### config.mk
export PLATFORM = asap7
export DESIGN_NAME = reduce_acc_r
export DESIGN_NICKNAME = d
export VERILOG_FILES = /design/src/rtl/reduce_pkg.sv /design/src/rtl/reduce_level_r.sv /design/src/rtl/reduce_acc_r.sv
export SDC_FILE = /design/constraint.sdc
export NUM_CORES = 1
export LEC_CHECK = 0
export BUFFER_PORTS_ARGS = -buffer_cell BUFx3_ASAP7_75t_R
export CELL_PAD_IN_SITES_DETAIL_PLACEMENT = 0
export CELL_PAD_IN_SITES_GLOBAL_PLACEMENT = 2
export CORE_ASPECT_RATIO = 0.6
export CORE_UTILIZATION = 28
export CORNER = BC
export CTS_CLUSTER_DIAMETER = 25
export DETAILED_ROUTE_END_ITERATION = 7
export GPL_TIMING_DRIVEN = 0
export PLACE_DENSITY = 0.87
export SLEW_MARGIN = 40
export SYNTH_ARGS = -nofsm -noshare
export SYNTH_HDL_FRONTEND = slang
export SYNTH_HIERARCHICAL = 1
export SYNTH_MINIMUM_KEEP_SIZE = 0
export SYNTH_SLANG_ARGS = --single-unit
### constraint.sdc
# times in ps, capacitances in fF
create_clock -name clk -period 100 [get_ports clk]
set_input_delay 0 -clock clk [delete_from_list [all_inputs] [get_ports clk]]
set_output_delay 0 -clock clk [all_outputs]
set_load 1 [all_outputs]
### src/rtl/reduce_pkg.sv
// Shared constants and elaboration-time helpers for the pipelined reduction engine.
// Covers the operator encodings, tree-shape arithmetic and the bitwise combine rule.
package reduce_pkg;

  localparam int unsigned REDUCE_XOR = 0;
  localparam int unsigned REDUCE_AND = 1;
  localparam int unsigned REDUCE_OR  = 2;

  // Upper bound on tree depth. LUT_SIZE >= 2, so 32 levels covers any 32-bit width.
  localparam int unsigned MAX_LEVELS = 32;

  // Number of output bits a level produces from in_width inputs.
  function automatic int unsigned reduce_level_width(input int unsigned in_width,
                                                     input int unsigned lut_size);
    return (in_width + lut_size - 1) / lut_size;
  endfunction

  // Smallest depth L >= 1 with lut_size**L >= width.
  function automatic int unsigned reduce_levels(input int unsigned width,
                                                input int unsigned lut_size);
    longint unsigned span;
    int unsigned     levels;
    span   = 64'(lut_size);
    levels = 1;
    for (int unsigned i = 0; i < MAX_LEVELS; i++) begin
      if (span < 64'(width)) begin
        span   = span * 64'(lut_size);
        levels = levels + 1;
      end
    end
    return levels;
  endfunction

  // Input width seen by tree level `level` (level 0 sees the full channel).
  function automatic int unsigned reduce_width_at(input int unsigned width,
                                                  input int unsigned lut_size,
                                                  input int unsigned level);
    int unsigned w;
    w = width;
    for (int unsigned i = 0; i < MAX_LEVELS; i++) begin
      if (i < level) begin
        w = reduce_level_width(w, lut_size);
      end
    end
    return w;
  endfunction

  function automatic logic reduce_identity(input int unsigned op);
    return (op == REDUCE_AND);
  endfunction

  function automatic logic reduce_combine(input int unsigned op, input logic a, input logic b);
    logic r;
    case (op)
      REDUCE_AND: r = a & b;
      REDUCE_OR:  r = a | b;
      default:    r = a ^ b;
    endcase
    return r;
  endfunction

endpackage

### src/rtl/reduce_level_r.sv
// One registered level of the reduction tree: pads the input to whole LUT groups
// with the operator identity, reduces each group and registers one bit per group.
module reduce_level_r
  import reduce_pkg::*;
#(
  parameter int unsigned IN_WIDTH    = 20,
  parameter int unsigned LUT_SIZE    = 6,
  parameter int unsigned OP          = REDUCE_XOR,
  parameter int unsigned TARGET_CHIP = 2,
  localparam int unsigned NUM_OUT    = reduce_level_width(IN_WIDTH, LUT_SIZE)
) (
  input  logic                clk,
  input  logic [IN_WIDTH-1:0] din,
  output logic [NUM_OUT-1:0]  dout
);

  localparam int unsigned PAD_W = NUM_OUT * LUT_SIZE;
  localparam logic        IDENT = reduce_identity(OP);

  // Only the generic LUT mapping exists; reject device codes outside the known range.
  if (TARGET_CHIP > 255) begin : g_bad_chip
    $error("reduce_level_r: unsupported TARGET_CHIP");
  end

  logic [PAD_W-1:0]   padded;
  logic [NUM_OUT-1:0] dout_d;
  logic [NUM_OUT-1:0] dout_q;

  always_comb begin
    padded                 = {PAD_W{IDENT}};
    padded[IN_WIDTH-1:0]   = din;
    dout_d                 = '0;
    for (int unsigned g = 0; g < NUM_OUT; g++) begin
      dout_d[g] = IDENT;
      for (int unsigned k = 0; k < LUT_SIZE; k++) begin
        dout_d[g] = reduce_combine(OP, dout_d[g], padded[g*LUT_SIZE+k]);
      end
    end
  end

  // Data-only register; validity is tracked by the parent's flag pipe.
  always_ff @(posedge clk) begin
    dout_q <= dout_d;
  end

  assign dout = dout_q;

endmodule

### src/rtl/reduce_acc_r.sv
// Multi-channel pipelined bitwise reduction (XOR/AND/OR) with an optional
// per-channel accumulator that folds beats into one result per din_last-delimited packet.
module reduce_acc_r
  import reduce_pkg::*;
#(
  parameter int unsigned WIDTH       = 20,
  parameter int unsigned NUM_CH      = 4,
  parameter int unsigned LUT_SIZE    = 6,
  parameter int unsigned OP          = REDUCE_XOR,
  parameter int unsigned ACCUM       = 1,
  parameter int unsigned TARGET_CHIP = 2
) (
  input  logic                    clk,
  input  logic                    sclr,
  input  logic [NUM_CH*WIDTH-1:0] din,
  input  logic                    din_valid,
  input  logic                    din_last,
  output logic [NUM_CH-1:0]       dout,
  output logic                    dout_valid
);

  localparam int unsigned LEVELS = reduce_levels(WIDTH, LUT_SIZE);
  localparam logic        IDENT  = reduce_identity(OP);

  if (OP > REDUCE_OR) begin : g_bad_op
    $error("reduce_acc_r: OP must be 0 (XOR), 1 (AND) or 2 (OR)");
  end
  if (LUT_SIZE < 2 || LUT_SIZE > 6) begin : g_bad_lut
    $error("reduce_acc_r: LUT_SIZE must be in 2..6");
  end
  if (WIDTH < 1) begin : g_bad_width
    $error("reduce_acc_r: WIDTH must be at least 1");
  end

  logic [NUM_CH-1:0] tree_res;

  for (genvar c = 0; c < NUM_CH; c++) begin : g_ch
    for (genvar l = 0; l < LEVELS; l++) begin : g_lvl
      localparam int unsigned IN_W  = reduce_width_at(WIDTH, LUT_SIZE, l);
      localparam int unsigned OUT_W = reduce_level_width(IN_W, LUT_SIZE);

      logic [IN_W-1:0]  lvl_in;
      logic [OUT_W-1:0] lvl_out;

      if (l == 0) begin : g_first
        assign lvl_in = din[c*WIDTH +: WIDTH];
      end else begin : g_next
        assign lvl_in = g_lvl[l-1].lvl_out;
      end

      reduce_level_r #(
        .IN_WIDTH    (IN_W),
        .LUT_SIZE    (LUT_SIZE),
        .OP          (OP),
        .TARGET_CHIP (TARGET_CHIP)
      ) u_level (
        .clk  (clk),
        .din  (lvl_in),
        .dout (lvl_out)
      );
    end

    // The final level always narrows to a single bit.
    assign tree_res[c] = g_lvl[LEVELS-1].lvl_out[0];
  end

  // Flag pipe runs in lockstep with the tree levels.
  logic [LEVELS-1:0] vld_d, vld_q;
  logic [LEVELS-1:0] last_d, last_q;
  logic              beat_valid;
  logic              beat_last;

  logic [NUM_CH-1:0] acc_d, acc_q;
  logic [NUM_CH-1:0] acc_next;
  logic [NUM_CH-1:0] dout_d, dout_q;
  logic              dout_valid_d, dout_valid_q;

  assign beat_valid = vld_q[LEVELS-1];
  assign beat_last  = last_q[LEVELS-1];

  always_comb begin
    vld_d  = (vld_q << 1) | LEVELS'(din_valid);
    last_d = (last_q << 1) | LEVELS'(din_valid & din_last);
  end

  always_comb begin
    acc_d        = acc_q;
    dout_d       = dout_q;
    dout_valid_d = 1'b0;
    acc_next     = '0;
    for (int unsigned c = 0; c < NUM_CH; c++) begin
      acc_next[c] = reduce_combine(OP, acc_q[c], tree_res[c]);
    end
    if (ACCUM == 0) begin
      acc_d = {NUM_CH{IDENT}};
      if (beat_valid) begin
        dout_d       = tree_res;
        dout_valid_d = 1'b1;
      end
    end else if (beat_valid) begin
      if (beat_last) begin
        // Re-arm in the same cycle so the next packet can follow immediately.
        dout_d       = acc_next;
        dout_valid_d = 1'b1;
        acc_d        = {NUM_CH{IDENT}};
      end else begin
        acc_d = acc_next;
      end
    end
  end

  always_ff @(posedge clk) begin
    if (sclr) begin
      vld_q        <= '0;
      last_q       <= '0;
      acc_q        <= {NUM_CH{IDENT}};
      dout_q       <= '0;
      dout_valid_q <= 1'b0;
    end else begin
      vld_q        <= vld_d;
      last_q       <= last_d;
      acc_q        <= acc_d;
      dout_q       <= dout_d;
      dout_valid_q <= dout_valid_d;
    end
  end

  assign dout       = dout_q;
  assign dout_valid = dout_valid_q;

endmodule

### asap7_excerpts/config.mk
# Excerpt of asap7/config.mk
# The design's config.mk overrides what is set with ?=.
export DONT_USE_CELLS          = *x1p*_ASAP7* *xp*_ASAP7*
export DONT_USE_CELLS          += SDF* ICG*
export IO_PLACER_H             ?= M4
export IO_PLACER_V             ?= M5
export MIN_ROUTING_LAYER       ?= M2
export MIN_CLK_ROUTING_LAYER   ?= M4
export MAX_ROUTING_LAYER       ?= M7
### asap7_excerpts/tech.lef
# Excerpt of asap7/lef/asap7_tech_1x_201209.lef
LAYER M2
  TYPE ROUTING ;
  DIRECTION HORIZONTAL ;
  WIDTH 0.018 ;
  PITCH 0.045 0.036 ;
END M2
LAYER M3
  TYPE ROUTING ;
  DIRECTION VERTICAL ;
  PITCH 0.036 ;
  WIDTH 0.018 ;
END M3
LAYER M4
  TYPE ROUTING ;
  DIRECTION HORIZONTAL ;
  PITCH 0.048 ;
  WIDTH 0.024 ;
END M4
LAYER M5
  TYPE ROUTING ;
  DIRECTION VERTICAL ;
  PITCH 0.048 ;
  WIDTH 0.024 ;
END M5
LAYER M6
  TYPE ROUTING ;
  DIRECTION HORIZONTAL ;
  PITCH 0.064 ;
  WIDTH 0.032 ;
END M6
LAYER M7
  TYPE ROUTING ;
  DIRECTION VERTICAL ;
  PITCH 0.064 ;
  WIDTH 0.032 ;
  TYPE ROUTING ;
  DIRECTION VERTICAL ;
END M7
# Excerpt of asap7/lef/asap7sc7p5t_28_R_1x_220121a.lef
SITE asap7sc7p5t
  CLASS CORE ;
  SIZE 0.054 BY 0.270 ;
END asap7sc7p5t
### asap7_excerpts/setRC.tcl
# Excerpt of asap7/setRC.tcl
# kohm/um and fF/um, for estimates until the routed wires are extracted.
set_layer_rc -layer M2 -resistance 4.62311E-02 -capacitance 1.84542E-01
set_layer_rc -layer M3 -resistance 3.63251E-02 -capacitance 1.53955E-01
set_layer_rc -layer M4 -resistance 2.03083E-02 -capacitance 1.89434E-01
set_layer_rc -layer M5 -resistance 1.93005E-02 -capacitance 1.71593E-01
set_layer_rc -layer M6 -resistance 1.18619E-02 -capacitance 1.76146E-01
set_layer_rc -layer M7 -resistance 1.25311E-02 -capacitance 1.47030E-01
set_wire_rc -signal -resistance 3.23151E-02 -capacitance 1.73323E-01
set_wire_rc -clock -resistance 5.13971E-02 -capacitance 1.44549E-01
### asap7_excerpts/cells.lib
/* Parts of the Liberty data used for synthesis and timing (excerpt, values as in the source).
   Cells: for some kinds of gate, the type with the most instances after synthesis of run 1. Some
   cells of the worst setup path after layout of run 1 are included. Delay tables are given for some
   arcs of that path, cut to the rows and columns near its slews and loads. The other tables are
   samples, cut to their first index points. All files have the units and conditions of the first.
   Everything else is left out. */
/* asap7/lib/NLDM/asap7sc7p5t_AO_RVT_FF_nldm_211120.lib.gz */
library (asap7sc7p5t_AO_RVT_FF_nldm_211120) {
  delay_model : table_lookup;
  capacitive_load_unit (1,ff);
  leakage_power_unit : "1pW";
  time_unit : "1ps";
  voltage_unit : "1V";
  nom_temperature : 0;
  nom_voltage : 0.77;
  operating_conditions (PVT_0P77V_0C) {
    process : 1;
    temperature : 0;
    voltage : 0.77;
  }
  lu_table_template (delay_template_7x7_x1) {
    variable_1 : input_net_transition;
    variable_2 : total_output_net_capacitance;
  }
  cell (AO21x2_ASAP7_75t_R) {
    area : 0.10206;
    pin (Y) {
      direction : output;
      function : "(A1 * A2) + (B)";
      timing () {
        related_pin : "A1";
        timing_sense : positive_unate;
        timing_type : combinational;
        cell_rise (delay_template_7x7_x1) {
          index_1 ("10, 20, 40");
          index_2 ("1.44, 2.88");
          values ( \
            "15.9073, 18.4379", \
            "17.6515, 20.1772", \
            "20.2086, 22.7785" \
          );
        }
      }
    }
    pin (A1) {
      direction : input;
      capacitance : 0.619635;
    }
    pin (A2) {
      direction : input;
      capacitance : 0.635558;
    }
    pin (B) {
      direction : input;
      capacitance : 0.635811;
    }
  }
}
/* asap7/lib/NLDM/asap7sc7p5t_INVBUF_RVT_FF_nldm_220122.lib.gz */
library (asap7sc7p5t_INVBUF_RVT_FF_nldm_211120) {
  cell (INVx1_ASAP7_75t_R) {
    area : 0.04374;
    leakage_power () {
      value : 32.6162;
    }
    pin (Y) {
      direction : output;
      function : "!A";
    }
    pin (A) {
      direction : input;
      capacitance : 0.683716;
    }
  }
}
/* asap7/lib/NLDM/asap7sc7p5t_SIMPLE_RVT_FF_nldm_211120.lib.gz */
library (asap7sc7p5t_SIMPLE_RVT_FF_nldm_250407) {
  lu_table_template (delay_template_7x7) {
    variable_1 : input_net_transition;
    variable_2 : total_output_net_capacitance;
  }
  power_lut_template (power_template_7x7) {
    variable_1 : input_transition_time;
    variable_2 : total_output_net_capacitance;
  }
  cell (AND2x2_ASAP7_75t_R) {
    area : 0.08748;
    cell_leakage_power : 91.3895;
    leakage_power () {
      value : 91.3895;
    }
    pin (Y) {
      direction : output;
      function : "(A * B)";
    }
    pin (A) {
      direction : input;
      capacitance : 0.565527;
    }
    pin (B) {
      direction : input;
      capacitance : 0.577011;
    }
  }
  cell (NOR2x2_ASAP7_75t_R) {
    area : 0.1458;
    pin (Y) {
      direction : output;
      function : "(!A * !B)";
      timing () {
        related_pin : "B";
        timing_sense : negative_unate;
        timing_type : combinational;
        cell_rise (delay_template_7x7) {
          index_1 ("5, 10, 20");
          index_2 ("1.44, 2.88, 5.76");
          values ( \
            "6.09016, 8.06951, 11.8775", \
            "7.48035, 9.57951, 13.4041", \
            "9.25752, 12.0381, 16.54" \
          );
        }
      }
    }
    pin (A) {
      direction : input;
      capacitance : 2.10831;
    }
    pin (B) {
      direction : input;
      capacitance : 2.22658;
    }
  }
  cell (OR2x6_ASAP7_75t_R) {
    area : 0.17496;
    pin (Y) {
      direction : output;
      function : "(A) + (B)";
      timing () {
        related_pin : "A";
        timing_sense : positive_unate;
        timing_type : combinational;
        cell_fall (delay_template_7x7) {
          index_1 ("10, 20, 40");
          index_2 ("2.88, 5.76, 11.52");
          values ( \
            "19.5916, 21.6089, 24.8936", \
            "22.7195, 24.7226, 27.9968", \
            "27.9957, 30.0541, 33.3968" \
          );
        }
      }
    }
    pin (A) {
      direction : input;
      capacitance : 1.11296;
    }
    pin (B) {
      direction : input;
      capacitance : 1.10821;
    }
  }
  cell (XNOR2x1_ASAP7_75t_R) {
    area : 0.17496;
    cell_leakage_power : 147.466;
    leakage_power () {
      value : 147.466;
    }
    pin (Y) {
      direction : output;
      function : "(A * B) + (!A * !B)";
      internal_power () {
        related_pin : "B";
        rise_power (power_template_7x7) {
          index_1 ("5, 10, 20");
          index_2 ("0.72, 1.44, 2.88");
          values ( \
            "0.820771, 0.824259, 0.827765", \
            "0.810578, 0.815437, 0.819999", \
            "0.807754, 0.81038, 0.812968" \
          );
        }
      }
    }
    pin (A) {
      direction : input;
      capacitance : 1.68122;
    }
    pin (B) {
      direction : input;
      capacitance : 1.69924;
    }
  }
}
/* asap7/lib/NLDM/asap7sc7p5t_SEQ_RVT_FF_nldm_220123.lib */
library (asap7sc7p5t_SEQ_RVT_FF_nldm_220123) {
  lu_table_template (delay_template_7x7) {
    variable_1 : input_net_transition;
    variable_2 : total_output_net_capacitance;
  }
  power_lut_template (passive_power_template_7x1) {
    variable_1 : input_transition_time;
  }
  cell (DFFHQNx1_ASAP7_75t_R) {
    area : 0.2916;
    leakage_power () {
      value : 150.698;
    }
    pin (QN) {
      direction : output;
      function : "IQN";
    }
    pin (CLK) {
      direction : input;
      capacitance : 0.52201;
      internal_power () {
        when : "(!D * !QN)";
        fall_power (passive_power_template_7x1) {
          index_1 ("5, 10");
          values ( \
            "0.729938, 0.724046" \
          );
        }
      }
    }
    pin (D) {
      direction : input;
      capacitance : 0.62135;
    }
    ff (IQN,IQNN) {
      clocked_on : "CLK";
      next_state : "!D";
    }
  }
  cell (DFFHQNx2_ASAP7_75t_R) {
    area : 0.30618;
    pin (QN) {
      direction : output;
      function : "IQN";
      timing () {
        related_pin : "CLK";
        timing_sense : non_unate;
        timing_type : rising_edge;
        cell_fall (delay_template_7x7) {
          index_1 ("5, 10, 20, 40");
          index_2 ("2.88, 5.76, 11.52");
          values ( \
            "43.9944, 50.5164, 60.307", \
            "45.5373, 52.0612, 61.8517", \
            "48.2708, 54.794, 64.5851", \
            "52.2227, 58.7419, 68.5314" \
          );
        }
      }
    }
    pin (CLK) {
      direction : input;
      capacitance : 0.521959;
    }
    pin (D) {
      direction : input;
      capacitance : 0.621553;
    }
    ff (IQN,IQNN) {
      clocked_on : "CLK";
      next_state : "!D";
    }
  }
}
# After elaboration in Yosys (flattened, before gate mapping)
# Index checks and enable logic that the tools add are counted.
# Widths: inputs -> output; s select.
classes:
  reduce_logical: 2
  bitwise_logic: 84
  n_shift: 0
  multipliers: 0
  div_mod_pow: 0
  n_addsub: 0
  n_lt_le_gt_ge: 0
  eq_ne: 0
  mux: 2
op_table:
  columns: ["op", "count"]
  rows:
  - ["$xor 1x1->1", 80]
  - ["$mux 4", 1]
  - ["$or 2x1->2", 2]
  - ["$reduce_and 2->1", 1]
  - ["$reduce_or 2->1", 1]
  - ["$and 1x1->1", 1]
  - ["$mux 1", 1]
  - ["$not 1->1", 1]
totals:
  romBits: 0
  latchBits: 0
  ram_bits: 0
  memories: 0
  reg_bits: 33
  wordCells: 101

# Logic depth before layout (Yosys ltp)
# Gate-level depths: netlist of run 1.
logic_depth:
  ltp_word: 5
  mapped_depth: 4

# By module
# The synthesis of run 1 kept the hierarchy.
by_module_without_submodules:
  columns: ["mod", "seq_area_each_um2", "area_each_um2", "cells_each", "n_inst"]
  rows:
  - ["reduce_level_r at g_ch[0].g_lvl[0].u_level ...", 1.166, 3.995, 24, 4]
  - ["reduce_acc_r", 3.791, 8.238, 60, 1]
  - ["reduce_level_r at g_ch[0].g_lvl[1].u_level ...", 0.292, 0.860, 5, 4]

# Worst setup path after synthesis of run 1
# Ideal clock, no wire load.
synth_path:
  path_kind: "reg-to-reg"
  startpoint: "register last_q[1]"
  endpoint: "register dout[2] (netlist name)"
  setup_time_ps: 15.0
  synth_period_minus_slack_ps: 113.6
  arrival_time_ps: 98.6
  required_ps: 85.0
  path_stages_with_launch: 4
  slack_ps: -13.6
  cell_sequence: "DFFHQNx1 OR2x6 AND3x1 AO21x2"
synth_lines:
  columns: ["element", "line", "rtl"]
  rows:
  - ["start: declaration", "reduce_acc_r.sv:69", "logic [LEVELS-1:0] last_d, last_q;"]
  - ["start signal: assignment", "reduce_acc_r.sv:121", "last_q <= last_d;"]

# Cells and area after synthesis of run 1, for the excerpt's cell types
synth_cell_usage:
  columns: ["cell_type", "count", "area_um2"]
  rows:
  - ["DFFHQNx1", 33, 9.623]
  - ["XNOR2x1", 32, 5.599]
  - ["INVx1", 30, 1.312]
  - ["AND2x2", 6, 0.525]
  - ["AO21x2", 4, 0.408]
  - ["OR2x6", 1, 0.175]
  - ["NOR2x2", 1, 0.146]
  - ["types not in the excerpt (9)", 69, 9.871]
  - ["all cells", 176, 27.658]

# Worst setup path after layout of run 1, arc by arc
# Extracted parasitics: loads include the wires, and delays are computed at the effective capacitance, not at the whole load.
layout_path_start:
  path_kind: "reg-to-reg"
  launch_clock_arrival_ps: 40.0
layout_arcs:
  columns: ["cell_type", "pins", "edge_in_out", "input_wire_delay_ps", "input_transition_ps", "output_load_fF", "cell_delay_ps"]
  rows:
  - ["DFFHQNx2", "CLK->QN", "rise->fall", 0.0, 14.8, 3.51, 48.1]
  - ["OR2x6", "A->Y", "fall->fall", 0.5, 23.2, 5.13, 25.0]
  - ["NOR2x2", "B->Y", "fall->rise", 0.4, 10.6, 3.48, 10.5]
  - ["AO21x2", "A1->Y", "rise->rise", 0.2, 14.5, 0.79, 15.5]
layout_path_end:
  arrival_time_ps: 140.2
  required_ps: 132.8
  slack_ps: -7.4

==> run metrics, run 1 <==
status=complete, but fails checks; failing checks=setup timing; CP Capture Type=flop; syn_nets=260; placeable core area=96.8 um^2; Flop pwr share=37.3%; Initial Util=28.6%; Final Hold Fails=0; number of global-route vias before repair=2134; sequential share of the synthesized area=34.8%; clk sinks=33; Clock Path Buffers=2; final setup vio count=8; grt ovf=0; Least-Margin Pin Slew=27.0 ps; final hold slack=1.32 ps; RSZ-0062 raised after global routing=true; Cell Chain, Critical Path=OR2x6, NOR2x2, AO21x2; Arr. time, crit path=140 ps; worst hold path type=in -> reg; Clock Skew=2.13 ps; Switching Fraction=26.1%; # fillers=481; # port buffers=87; final net count=439; number of synthesis warnings=40; Pre-antenna DRT Iters=3; DR vias/cell=4.58; via count=1885; GR Util All Layers=4.27%; Crit path largest cell delay=48 ps; worst path required time=133 ps; CP max FO=5; Psw=0.505 mW; setup ws final=-7.44 ps; first-pass GRT wire length=805 um; Area after DPL=36.9 um^2; largest net degree at the start of global routing=11; fin. max-slew vios=0; Total Die Area=144 um^2; DPL Wire Length=371 um; final worst-path cycle share=107%; Detail Route Antenna Nets=0; combinational share of power=46.2%; Post-Syn Instances=176; area of the mapped netlist=27.7 um^2; Die Ht=9.70 um; total of max-cap violations=0; CP startpoint kind=flop; antenna cells=0; final non-filler cell area=43.9 um^2; count of different cell masters after synthesis=16; Skew-Pair Late Insertion Delay=40 ps; setup TNS=-37.5 ps; DR DRC count=0; H-tree depth=2; Int Power=1.43 mW; final WL=442 um; Rel. slew slack=91.5%; Final GP Congestion=0.506; Period minus WS final=107 ps; share of cells above drive strength 1=67.4%; highest-delay cell along the critical path=DFFHQNx2; wire per inst=1.07 um; die width=14.8 um; VDD IR max=8880 uV; Setup CP Type=reg -> reg; Top-Level Pins=89; Clk network pwr share=16.5%; clock root cell=BUFx4; most common cell after layout, fill and taps aside=BUFx3; Num CTS Buffers=5; leakage=31.2 nW; CTS tree=built; fmax=9.31 GHz; most frequent cells in the layout=BUFx3 (93), BUFx2 (82), XNOR2x1 (32); post-synthesis register bit count=33; syn avg cell area=0.157 um^2; PD cells=44000 nW/um^2; Layout area overhead=58.9%; initial DRC count=9; Rows=28; clock slew at reported path FFs=15 ps
-- what timing repair did --
item | CTS | global route
pin swaps | 3 | 1
hold buffers | 78 | 1
setup buffers | 6 | 0
endpoints found under the hold margin | 29 | 1
endpoints found under the setup margin | 13 | 12
gates resized for setup | 2 | 0
-- metrics by stage --
stage | util (%) | instances | setup WS, ps | total power, mW
3_5_place_dp | 38.1 | 319 | -19.2 | 1.51
5_1_grt | 45.4 | 412 | -8.95 | 2.00
2_1_floorplan | - | 176 | -13.6 | 1.37
6_report | 45.4 | 412 | -7.44 | 1.93
4_1_cts | 45.3 | 411 | -6.63 | 1.95
3_3_place_gp | 38.1 | 319 | -18.4 | 1.50
-- critical path, delay by kind of cell, from the launching register on --
family           cells  cell delay (ps)
AO/OA/AOI/OAI        1               16
AND/OR/NAND/NOR      2               35
flip-flops           1               48
-- flip-flops by register name, indices dropped and copies added (netlist names) --
name,cells
acc_q,4
dout,4
dout_valid,1
g_ch.g_lvl.u_level/dout,20
last_q,2
vld_q,2
-- Yosys cell counts (all sizes together) --
cell     n  area share [%]
AND2     6             1.9
BUF      1            0.95
XNOR2   60              36
INV     31             5.0
XOR2    20              12
OR2      1            0.63
NOR2     7             2.4
AND3     5             1.6
AO21     8             2.7
AO32     4             1.7
DFFHQN  33              35
-- worst paths after layout --
| kind | startpoint | end | slack (ps) | depth (start not counted) |
|---|---|---|---|---|
| min reg2reg | vld_q[0] | vld_q[1] | 33 | 1 |
| max | last_q[1] | dout[3] | -7 | 3 |
| max reg2reg | last_q[1] | dout[3] | -7 | 3 |
| min | din[31] | g_ch[1].g_lvl[0].u_level/dout[1] | 1 | 5 |
-- power groups by stage --
stage | clock network [mW] | registers (mW) | logic, mW
finish | 0.318 | 0.721 | 0.894
global route | 0.345 | 0.725 | 0.932
CTS | 0.326 | 0.722 | 0.898
detailed placement | 0 | 0.739 | 0.767
global placement | 0 | 0.739 | 0.759
floorplan | 0 | 0.736 | 0.631
-- final cells by class --
class,count,area (um^2),area share [%]
plain buffers,1,0.262,0.597
flip-flops and latches,33,9.65,22.0
clock buffers,8,0.729,1.66
inverters,31,1.39,3.15
multi-input cells,111,16.4,37.3
repair buffers,172,13.9,31.6
well taps,56,1.63,3.72
-- cell families after synthesis --
logic type	share of synthesized area (%)
compound gates	4.43
flops	34.8
buf+inv	5.96
simple gates	6.54
xor+xnor	48.3
-- routing by layer --
layer  GRT usage (%)  vias to the layer above  routed length, um
M2              7.66                      887                142
M1                 -                      834                  -
M6                 0                        0                  0
M5              3.63                        0                 57
M7                 0                        -                  0
M3              7.28                      105                188
M4              2.83                       59                 53
Power figures use the tool's default switching activity.
==> run 2: changes to the inputs <==
--- a/config.mk
+++ b/config.mk
@@ -14,6 +14,7 @@
 export CTS_CLUSTER_DIAMETER = 25
 export DETAILED_ROUTE_END_ITERATION = 7
 export GPL_TIMING_DRIVEN = 0
+export MAX_ROUTING_LAYER = M5
 export PLACE_DENSITY = 0.87
 export SLEW_MARGIN = 40
 export SYNTH_ARGS = -nofsm -noshare
==> run metrics, run 2 (synthesis results as in run 1) <==
DPL Wire Length=371 um (unchanged); setup TNS=-36.2 ps (+1.30 ps); Psw=0.505 mW (-0.15%); final net count=438 (-0.23%); Initial Util=28.6% (unchanged); largest net degree at the start of global routing=11 (unchanged); max reg flops=20 (unchanged); clock root cell=BUFx4; antenna cells=0 (unchanged); Detail Route Antenna Nets=0 (unchanged); Rows=28 (unchanged); Area after DPL=36.9 um^2 (unchanged); combinational share of power=46.2% (about the same); Clock Skew=2.25 ps (+0.111 ps); final WL=440 um (-0.45%); placeable core area=96.8 um^2 (unchanged); Clk network pwr share=16.4% (about the same); Pre-antenna DRT Iters=2 (-1); clock slew at reported path FFs=15 ps (about the same); Total Die Area=144 um^2 (unchanged); Rel. slew slack=91.5% (about the same); Setup CP Type=reg -> reg; wire per inst=1.07 um (-0.21%); total of max-cap violations=0 (unchanged); most common cell after layout, fill and taps aside=BUFx3; Least-Margin Pin Slew=27.1 ps (+0.0200 ps); final worst-path cycle share=107% (-0.19 points); final non-filler cell area=43.9 um^2 (-0.17%); # fillers=481 (unchanged); Flop pwr share=37.3% (about the same); fmax=9.32 GHz (+0.18%); total power=1.93 mW (about the same); VDD IR max=8890 uV (about the same); Register Area=9.65 um^2 (unchanged); Die Ht=9.70 um (unchanged); Clock Path Buffers=2 (unchanged); Int Power=1.43 mW (about the same); leakage=31.1 nW (-0.14%); worst path required time=133 ps (about the same); final setup vio count=8 (unchanged); Final Util=45.3% (-0.075 points); Final Hold Fails=0 (unchanged); CP startpoint kind=flop; first-pass GRT wire length=812 um (+0.87%); Top-Level Pins=89 (unchanged); fin. max-slew vios=0 (unchanged); DR vias/cell=4.55 (-0.61%); grt ovf=0 (unchanged); DR DRC count=0 (unchanged); H-tree depth=2 (unchanged); Place WS=-19.2 ps (-0.0230 ps); Period minus WS final=107 ps (-0.191 ps); failing checks=setup timing; die width=14.8 um (unchanged); # port buffers=87 (unchanged); PD cells=44000 nW/um^2 (about the same); Layout area overhead=58.6%; number of global-route vias before repair=2112 (-1.0%); setup ws final=-7.25 ps (+0.191 ps); Final GP Congestion=0.544 (+7.6%); initial DRC count=10 (+1); worst hold path type=in -> reg; Switching Fraction=26.1% (about the same); clk sinks=33 (unchanged); status=complete, but fails checks; GR Util All Layers=5.52% (+1.3 points); most frequent cells in the layout=BUFx3 (93), BUFx2 (81), XNOR2x1 (32); share of cells above drive strength 1=67.3% (-0.092 points); CP Capture Type=flop; via count=1869 (-0.85%); Skew-Pair Late Insertion Delay=40 ps (about the same); CP max FO=5 (unchanged); Num CTS Buffers=5 (unchanged); multi-input combinational cell area=16.4 um^2 (unchanged); CTS tree=built; Arr. time, crit path=140 ps (about the same); RSZ-0062 raised after global routing=true
run 2: cell types whose count changed in the layout (fill, tap and decap cells not counted), sizes merged:
cell	change
BUF	-1
run 2: cell type report:
type                    instances  area share, %
plain buffers                   1          0.598
clock buffers                   8           1.66
inverters                      31           3.16
multi-input cells             111           37.4
flip-flops and latches         33           22.0
well taps                      56           3.72
repair buffers                171           31.5
run 2: timing repair:
action                     4_1_cts  5_1_grt
hold buffers                    78        0
pin swaps                        3        1
setup endpoints to repair       13       12
hold endpoints to repair        29        0
setup buffers                    6        0
gates resized for setup          2        0
run 2: routing by layer:
metal	global-route usage (%)	share of wire, %	wire length [um]	up-vias
M3	7.70	45	198	99
M5	3.06	11	47	0
M2	8.22	35	154	881
M1	-	-	-	832
M4	2.13	8.9	39	57
M7	-	0	0	-
M6	-	0	0	0
run 2: final timing paths:
path                                start                                to  slack [ps]  cells after the start
worst max-delay path            last_q[1]                           dout[3]          -7                      3
worst min-delay path              din[31]  g_ch[1].g_lvl[0].u_level/dout[1]           1                      5
worst max register to register  last_q[1]                           dout[3]          -7                      3
worst min register to register   vld_q[0]                          vld_q[1]          34                      1
run 2: critical path, stage by stage, from the launching register on:
cell      delay (ps)
DFFHQNx2          48
OR2x6             25
NOR2x2            11
AO21x2            16
run 2: power by group through the flow:
| stage | clock network [mW] | logic (mW) | registers (mW) |
|---|---|---|---|
| after CTS | 0.326 | 0.898 | 0.722 |
| after floorplan | 0 | 0.631 | 0.736 |
| after global routing | 0.344 | 0.931 | 0.725 |
| after global placement | 0 | 0.759 | 0.739 |
| final | 0.317 | 0.893 | 0.721 |
| after detailed placement | 0 | 0.767 | 0.739 |
run 2: metrics by stage:
stage	hold WS [ps]	std cells
6_report	1.34	411
5_1_grt	0.110	411
4_1_cts	0.321	411
3_5_place_dp	9.62	319
3_3_place_gp	9.85	319
2_1_floorplan	-0.538	176
